**src/rtl/uart_rx_read_ctrl_if.sv**
```systemverilog
// Byte-stream handshake between the RX read controller and its consumer.
// The master drives valid/data/err and the slave returns ready.
interface uart_rx_read_ctrl_if;
  logic       m_valid;
  logic       m_ready;
  logic [7:0] m_data;
  logic       m_err;

  modport master (
    output m_valid,
    output m_data,
    output m_err,
    input  m_ready
  );

  modport slave (
    input  m_valid,
    input  m_data,
    input  m_err,
    output m_ready
  );
endinterface

```
**src/rtl/uart_rx_read_ctrl.sv**
```systemverilog
// Drains 11-bit frames from the RX FIFO, checks start/stop/parity and hands the
// payload byte to a valid/ready consumer while keeping saturating error counts.
module uart_rx_read_ctrl #(
  parameter int unsigned PARITY_ODD = 0,
  parameter int unsigned DROP_ERR   = 1,
  parameter int unsigned CNT_W      = 8
) (
  input  logic                 clk,
  input  logic                 rst,
  input  logic                 rx_empty,
  output logic                 rd_en,
  input  logic [10:0]          data_out,
  uart_rx_read_ctrl_if.master  m_if,
  input  logic                 clr_err,
  output logic [CNT_W-1:0]     par_err_cnt,
  output logic [CNT_W-1:0]     frm_err_cnt
);

  localparam logic             ParityRef = (PARITY_ODD != 0);
  localparam logic             DropErr   = (DROP_ERR != 0);
  localparam logic [CNT_W-1:0] CntOne    = CNT_W'(1);

  typedef enum logic [1:0] {StIdle, StRead, StCheck, StHold} state_e;

  state_e state;
  logic   frm_bad;
  logic   par_bad;
  logic   any_bad;

  assign frm_bad = data_out[0] | ~data_out[10];
  assign par_bad = (^data_out[9:1]) != ParityRef;
  assign any_bad = frm_bad | par_bad;

  // Pop strobe is decoded from IDLE so the FIFO sees it in the same cycle the
  // non-empty flag is observed; gated by reset so an aborted cycle pops nothing.
  assign rd_en = (state == StIdle) & ~rx_empty & ~rst;

  always_ff @(posedge clk) begin
    if (rst) begin
      state        <= StIdle;
      m_if.m_valid <= 1'b0;
      m_if.m_data  <= 8'h00;
      m_if.m_err   <= 1'b0;
      par_err_cnt  <= '0;
      frm_err_cnt  <= '0;
    end else begin
      unique case (state)
        StIdle: begin
          if (!rx_empty) begin
            state <= StRead;
          end
        end
        StRead: begin
          state <= StCheck;
        end
        StCheck: begin
          if (any_bad && DropErr) begin
            state <= StIdle;
          end else begin
            m_if.m_data  <= data_out[8:1];
            m_if.m_err   <= any_bad;
            m_if.m_valid <= 1'b1;
            state        <= StHold;
          end
        end
        StHold: begin
          if (m_if.m_ready) begin
            m_if.m_valid <= 1'b0;
            state        <= StIdle;
          end
        end
        default: begin
          state <= StIdle;
        end
      endcase

      // Clear takes priority over a coincident CHECK increment.
      if (clr_err) begin
        par_err_cnt <= '0;
        frm_err_cnt <= '0;
      end else if (state == StCheck) begin
        if (par_bad && (par_err_cnt != '1)) begin
          par_err_cnt <= par_err_cnt + CntOne;
        end
        if (frm_bad && (frm_err_cnt != '1)) begin
          frm_err_cnt <= frm_err_cnt + CntOne;
        end
      end
    end
  end

endmodule

```
**src/flat_wrapper.sv**
```systemverilog
// flat-port wrapper written by rule: the top's interface ports become plain ports
module uart_rx_read_ctrl_flat 
#(
  parameter int unsigned PARITY_ODD = 0,
  parameter int unsigned DROP_ERR   = 1,
  parameter int unsigned CNT_W      = 8
)
  (clk, rst, rx_empty, rd_en, data_out, clr_err, par_err_cnt, frm_err_cnt, m_if_m_valid, m_if_m_data, m_if_m_err, m_if_m_ready);
  uart_rx_read_ctrl_if m_if_i ();
  input  logic clk;
  input  logic rst;
  input  logic rx_empty;
  output logic rd_en;
  input  logic [10:0] data_out;
  input  logic clr_err;
  output logic [CNT_W-1:0] par_err_cnt;
  output logic [CNT_W-1:0] frm_err_cnt;
  output wire logic [$bits(m_if_i.m_valid)-1:0] m_if_m_valid;
  output wire logic [$bits(m_if_i.m_data)-1:0] m_if_m_data;
  output wire logic [$bits(m_if_i.m_err)-1:0] m_if_m_err;
  input wire logic [$bits(m_if_i.m_ready)-1:0] m_if_m_ready;
  assign m_if_m_valid = m_if_i.m_valid;
  assign m_if_m_data = m_if_i.m_data;
  assign m_if_m_err = m_if_i.m_err;
  assign m_if_i.m_ready = m_if_m_ready;
  uart_rx_read_ctrl #(.PARITY_ODD(PARITY_ODD), .DROP_ERR(DROP_ERR), .CNT_W(CNT_W)) u_core (.clk(clk), .rst(rst), .rx_empty(rx_empty), .rd_en(rd_en), .data_out(data_out), .m_if(m_if_i), .clr_err(clr_err), .par_err_cnt(par_err_cnt), .frm_err_cnt(frm_err_cnt));
endmodule
```
**config.mk**
```make
export PLATFORM = ihp-sg13g2
export DESIGN_NAME = uart_rx_read_ctrl_flat
export DESIGN_NICKNAME = d
export VERILOG_FILES = /design/src/rtl/uart_rx_read_ctrl_if.sv /design/src/rtl/uart_rx_read_ctrl.sv /design/src/flat_wrapper.sv
export SDC_FILE = /design/constraint.sdc
export NUM_CORES = 1
export LEC_CHECK = 0
export BUFFER_PORTS_ARGS = -buffer_cell sg13g2_buf_2
export CORE_AREA = 25 25 113 116
export CTS_BUF_LIST = sg13g2_buf_2 sg13g2_buf_4 sg13g2_buf_8
export CTS_CLUSTER_DIAMETER = 120
export DETAILED_ROUTE_END_ITERATION = 8
export DIE_AREA = 0 0 138 141
export SLEW_MARGIN = 5
export SYNTH_ARGS = -nofsm -noshare
export SYNTH_HDL_FRONTEND = slang
export SYNTH_SLANG_ARGS = --single-unit
export TNS_END_PERCENT = 10
```
**constraint.sdc**
```tcl
create_clock -name clk -period 2.5 [get_ports clk]
set_clock_uncertainty 0.1 [all_clocks]
set_input_delay 0.375 -clock clk [delete_from_list [all_inputs] [get_ports clk]]
set_output_delay 0.375 -clock clk [all_outputs]
set_load 0.005 [all_outputs]
```
==> results of run 1 <==
-- cells in the final DEF, fill, tap and decap left out, types with 3 or more instances in the layout --
cell type,synthesis,routed
mux2_1,9,9
a21oi_1,7,7
tiehi,1,27
xor2_1,4,4
inv_1,7,8
nand4_1,4,4
nand2_1,7,7
xnor2_1,12,12
nor2b_1,10,10
nor2_1,17,17
buf_2,0,41
nand2b_1,4,4
buf_1,4,4
dfrbpq_1,27,27
mux2_2,3,3
buf_4,0,5
and3_1,3,3
a221oi_1,4,4
nand3_1,7,7
nor3_1,6,6
-- cell families (layout without fill, tap and decap cells) --
group,after synthesis,count (layout),share of synthesized area
AO/OA/AOI/OAI,12,12,0.0517
multiplexers,12,12,0.0860
AND/OR/NAND/NOR,65,65,0.222
XOR/XNOR,16,16,0.0895
other,2,28,0.00559
buffers and inverters,12,58,0.0350
flip-flops,27,27,0.510
-- path summary, 6_finish.rpt --
path	slack (ns)	endpoint
setup / recovery	0.94	u_core.m_if.m_data[2]
hold / removal	0.20	u_core.frm_err_cnt[7]
setup reg to reg	1.01	u_core.par_err_cnt[3]
hold reg to reg	0.20	u_core.frm_err_cnt[7]
-- tightest hold or removal path, delay by kind of cell (launching register included) --
family / cells / cell delay (ns)
AO/OA/AOI/OAI: 1 / 0.05
flip-flops: 1 / 0.19
AND/OR/NAND/NOR: 1 / 0.03
-- routing by layer --
layer | vias up | part of all wire
Metal1 | 631 | -
Metal4 | 0 | 0.0027
Metal5 | - | 0
Metal3 | 4 | 0.44
Metal2 | 450 | 0.56
-- through the flow --
stage               hold WS, ns  cells  utilization
global placement          0.185    212        0.412
finish                    0.204    218        0.423
floorplan                 0.179    172            -
detailed placement        0.197    212        0.412
global route              0.227    218        0.423
CTS                       0.208    218        0.423
-- final cells by class --
| class | count | area (um^2) |
|---|---|---|
| inverters | 7 | 38.1 |
| clock inverters | 1 | 5.44 |
| multi-input cells | 105 | 1170 |
| tie cells | 28 | 203 |
| repair buffers | 45 | 401 |
| fillers | 489 | 4390 |
| flip-flops and latches | 27 | 1320 |
| clock buffers | 5 | 72.6 |
-- synthesized netlist by cell type (6+ instances only) --
| cell type | count |
|---|---|
| a21oi_1 | 7 |
| dfrbpq_1 | 27 |
| inv_1 | 7 |
| mux2_1 | 9 |
| nand2_1 | 7 |
| nand3_1 | 7 |
| nor2_1 | 17 |
| nor2b_1 | 10 |
| nor3_1 | 6 |
| xnor2_1 | 12 |
-- flip-flops by register name (all words and copies together), names as in the netlist --
| register | cells |
|---|---|
| u_core.frm_err_cnt | 8 |
| u_core.m_if.m_data | 8 |
| u_core.par_err_cnt | 8 |
| u_core.state | 2 |
| u_core.m_if.m_valid | 1 |
-- power groups by stage --
stage	registers [mW]	logic [mW]	clock network, mW
6_report	0.591	0.0660	0.167
5_1_grt	0.591	0.0731	0.190
4_1_cts	0.591	0.0661	0.174
3_5_place_dp	0.600	0.0660	0
3_3_place_gp	0.600	0.0652	0
2_1_floorplan	0.599	0.0456	0
==> flow_summary.toml, run 1 <==
[critical_path]
cp_slowest_cell = "mux2_2"
path_buf_inv = 2
arrival_ns = 1.54
required_ns = 2.48
critPathMaxFanout = 7
crit_chain = "buf_2 > xnor2_1 > xnor2_1 > xnor2_1 > mux2_2 > buf_1 > mux2_2 > nor2b_1"
critPathLaunchType = "input pin"
worstRegToRegCells = 6
cp-startpoint = "data_out[3]"
r2r_start = "u_core.par_err_cnt[0]"
crit_family = "multiplexers"
crit_type = "in2reg"
path_common_cell = "xnor2_1"
endpoint_kind = "flip-flop"
path_depth = 8
cpPeakStageDelay_ns = 0.25

[placement]
port_buffers = 41
dpl_cell_area_um2 = 3130
gp_congestion = 0.521
dp_hpwl_um = 3980
pre_cts_ws_ns = 0.721

[min_path]
whs_path_depth = 2
holdCritStartpoint = "u_core.frm_err_cnt[7]"
holdCritPathClass = "reg2reg"

[pwr]
p_sw_frac = 0.159
power_density_nw_per_um2 = 257
clkPwrFrac = 0.203
ir_drop_v = 0.00136
internal_power_uw = 693
leakage_nw = 282
combPwrFrac = 0.080
total_switching_power_uw = 131
total_power_uw = 825
seqPwrFrac = 0.717

[cells_and_area]
insertedDiodeCount = 0
layout-drive-gt1-share = 0.225
design_area_um2 = 3210
finish.net_count = 235
syn_to_final_growth_pct = 23.7

[floorplanning]
tap_cells = 0
fp.dieH_um = 141
io_pins = 43
fp.dieW_um = 138
die_area_um2 = 19500
std_cell_rows = 23
core_um2 = 7600
initial_core_util = 0.342

[clock_tree]
htreeDepth = 2
cts_buffers = 5
clock_sinks = 27
holdBufCountCts = 0
clk_pin_slew_ns = 0.05
clk_latency_ns = 0.20
postCtsSetupBuffers = 0
cts_resized = 0
cts_buffer_depth = 2
cts_tree = "built"
cts_root_buffer = "buf_4"

[routing]
routedWlPerCell_um = 22.1
wl_metal4_um = 13
vias_per_cell = 4.98
drt_wl_total_um = 4820
vias = 1085
drt-pass1-iter-count = 5
drc_errors = 0
ant_nets = 0
wl_metal3_um = 2130
wl_metal2_um = 2680
drtIter0Drc = 35

[sta]
hold_violations = 0
finalCriticalPeriod_ns = 1.56
finalMaxSlewViolations = 0
slew_headroom = 0.897
setup_viol = 0
rsz0062_at_grt = "no"
finalWorstSetupSlack_ns = 0.940
fmaxAchievable_ghz = 0.641
drv_fanout = 0
finalCritPeriodShare = 0.624
finalSetupTns_ns = 0
tightest_slew_ns = 0.258

[synthesis]
synthCells = 146
synth_warnings = 1
ys_ff_latch = 27
synth_top_cell_by_area = "dfrbpq_1"
synth_ff_type = "dfrbpq_1"
syn_area_um2 = 2590
syn_avg_cell_area_um2 = 17.8
synth_cell_types = 25
ys_seq_area_frac = 0.510
synth_top_area_frac = 0.510
synth_area_leaders = "dfrbpq_1, xnor2_1, mux2_1"

[global_routing]
gr-total-overflow = 0
gr-max-usage-layer = "Metal2"
antenna_found_initial = 0
grtUsagemetal3 = 0.0566
grt_use_metal4 = 0
use_metal2 = 0.0862
grt_start_max_net_pins = 9
first_global_vias = 1154
grt_pass1_wl_um = 7410
grt_usage = 0.0348

[status]
status = "completed"

[flow_run]
maxCapViolations = 0
No activity file was read; power rests on OpenSTA's default activity.
==> run 2: changes to the inputs <==
Clock period 2.5 ns to 1.4 ns, I/O delays scaled along.
==> run 2 against run 1 <==
Effect of this change:
- sequential share of layout area is 1.6 points lower
- count of clock-buffer cells in the layout stayed put
- hold slack worse by 0.13 ns
- die area stayed put
- sequential power is 78% higher
- total power is 79% higher
- setup slack worse by 0.80 ns
- via count is 3.1% higher
- wire length is 4.8% lower
- first-iteration DRC count is 14% higher
- non-clock buffer count is 16 higher
- critical endpoint is now u_core.par_err_cnt[1]
==> flow_summary.toml, run 2 (synthesized netlist as in run 1, its figures left out) <==
[cells_and_area]
final_common_cell = "buf_2"
insertedDiodeCount = 0
syn_to_final_growth_pct = 28.8
layout-drive-gt1-share = 0.222
design_area_um2 = 3340
fill_cells = 493
finish.net_count = 251
instances_no_fill = 234
multi_input_area_um2 = 1170
reg_top3 = "u_core.frm_err_cnt x8, u_core.m_if.m_data x8, u_core.par_err_cnt x8"
seq_area_um2 = 1320
final_cell_mix = "buf_2, dfrbpq_1, tiehi"

[pwr]
internal_power_mw = 1.25
ir_drop_v = 0.00599
total_switching_power_uw = 226
seqPwrFrac = 0.715
power_density_nw_per_um2 = 441
leakage_nw = 274
combPwrFrac = 0.089
clkPwrFrac = 0.197
p_sw_frac = 0.153

[sta]
hold_violations = 0
finalCritPeriodShare = 0.898
finalMaxSlewViolations = 0
setup_viol = 0
tightest_slew_ns = 0.244
fmaxAchievable_ghz = 0.795
finalSetupTns_ns = 0
whs_ns = 0.0737
rsz0062_at_grt = "no"
finalCriticalPeriod_ns = 1.26
slew_headroom = 0.903
drv_fanout = 0

[critical_path]
cp_slowest_cell = "nor4_1"
critPathLaunchType = "flip-flop"
arrival_ns = 1.23
crit_type = "reg2reg"
cpPeakStageDelay_ns = 0.22
worstRegToRegCells = 7
crit_chain = "nand4_1 > nor4_1 > nor3_1 > mux2_2 > buf_1 > a21oi_1 > nand2b_1"
critPathMaxFanout = 6
endpoint_kind = "flip-flop"
required_ns = 1.38

[placement]
dp.cells = 228
dp_hpwl_um = 3900
port_buffers = 41
dpl_cell_area_um2 = 3260
gp_congestion = 0.508

[routing]
routedWlPerCell_um = 19.6
vias = 1119
drtIter0Drc = 40
ant_nets = 0
drt_wl_total_um = 4590
drt-pass1-iter-count = 4
wl_metal4_um = 12
drc_errors = 0
wl_metal3_um = 2120
wl_metal2_um = 2460
vias_per_cell = 4.78

[floorplanning]
tap_cells = 0
fp.dieH_um = 141
std_cell_rows = 23
core_um2 = 7600
die_area_um2 = 19500
fp.dieW_um = 138
initial_core_util = 0.342
io_pins = 43

[clock_tree]
htreeDepth = 2
cts_root_buffer = "buf_4"
cts_resized = 0
cts_buffer_depth = 2
clk_latency_ns = 0.19
cts_tree = "built"
holdBufCountCts = 0
clk_pin_slew_ns = 0.05
clock_sinks = 27
cts_buffers = 5
postCtsSetupBuffers = 0

[global_routing]
grt_pass1_wl_um = 7050
grt_usage = 0.0330
antenna_found_initial = 0
first_global_vias = 1205
gr-total-overflow = 0
grt_start_max_net_pins = 9

[min_path]
whs_path_depth = 2
holdCritPathClass = "in2reg"

[flow_run]
maxCapViolations = 0

[status]
status = "completed"
==> run 2: cell count changes in the layout (fill, tap and decap cells not counted), sizes merged <==
cell / previous run / this run
buf: 50 / 66
==> run 2: power by group through the flow <==
stage          Clock, mW  Combinational (mW)  Sequential, mW
2_1_floorplan          0              0.0814            1.07
3_3_place_gp           0               0.129            1.07
3_5_place_dp           0               0.131            1.07
4_1_cts            0.302               0.131            1.05
5_1_grt            0.334               0.146            1.05
6_report           0.290               0.131            1.05
==> run 2: path summary, 6_finish.rpt <==
| kind | endpoint | slack, ns | from |
|---|---|---|---|
| max | u_core.par_err_cnt[1] | 0.14 | u_core.par_err_cnt[1] |
| min | u_core.state[1] | 0.07 | rst |
| max reg2reg | u_core.par_err_cnt[1] | 0.14 | u_core.par_err_cnt[1] |
| min reg2reg | u_core.frm_err_cnt[7] | 0.20 | u_core.frm_err_cnt[7] |
==> run 2: metal layers <==
metal / global-route usage / vias to the layer above / part of all wire
Metal5: 0 / - / 0
Metal4: 0 / 0 / 0.0026
Metal3: 0.0588 / 6 / 0.46
Metal2: 0.0749 / 447 / 0.54
Metal1: - / 666 / -
==> run 2: through the flow <==
stage	worst slack (ns)	util	total power, mW
final	0.143	0.440	1.47
after global routing	0.0301	0.440	1.53
after CTS	0.110	0.440	1.49
after detailed placement	-0.0247	0.430	1.20
after global placement	-0.0147	0.430	1.20
after floorplan	0.0747	-	1.15
==> run 2: worst max-delay path, delay by kind of cell, from the launching register on <==
kind | cells | cell delay, ns
muxes | 1 | 0.18
AOI/OAI and AO/OA | 1 | 0.07
DFF | 1 | 0.19
and+or+nand+nor | 4 | 0.51
buffers and inverters | 1 | 0.09
==> run 2: layout make-up <==
type | count | area share
tie cells | 28 | 0.0608
clock inverters | 1 | 0.00163
multi-input cells | 105 | 0.349
inverters | 7 | 0.0114
flip-flops and latches | 27 | 0.396
clock buffers | 5 | 0.0217
repair buffers | 61 | 0.160
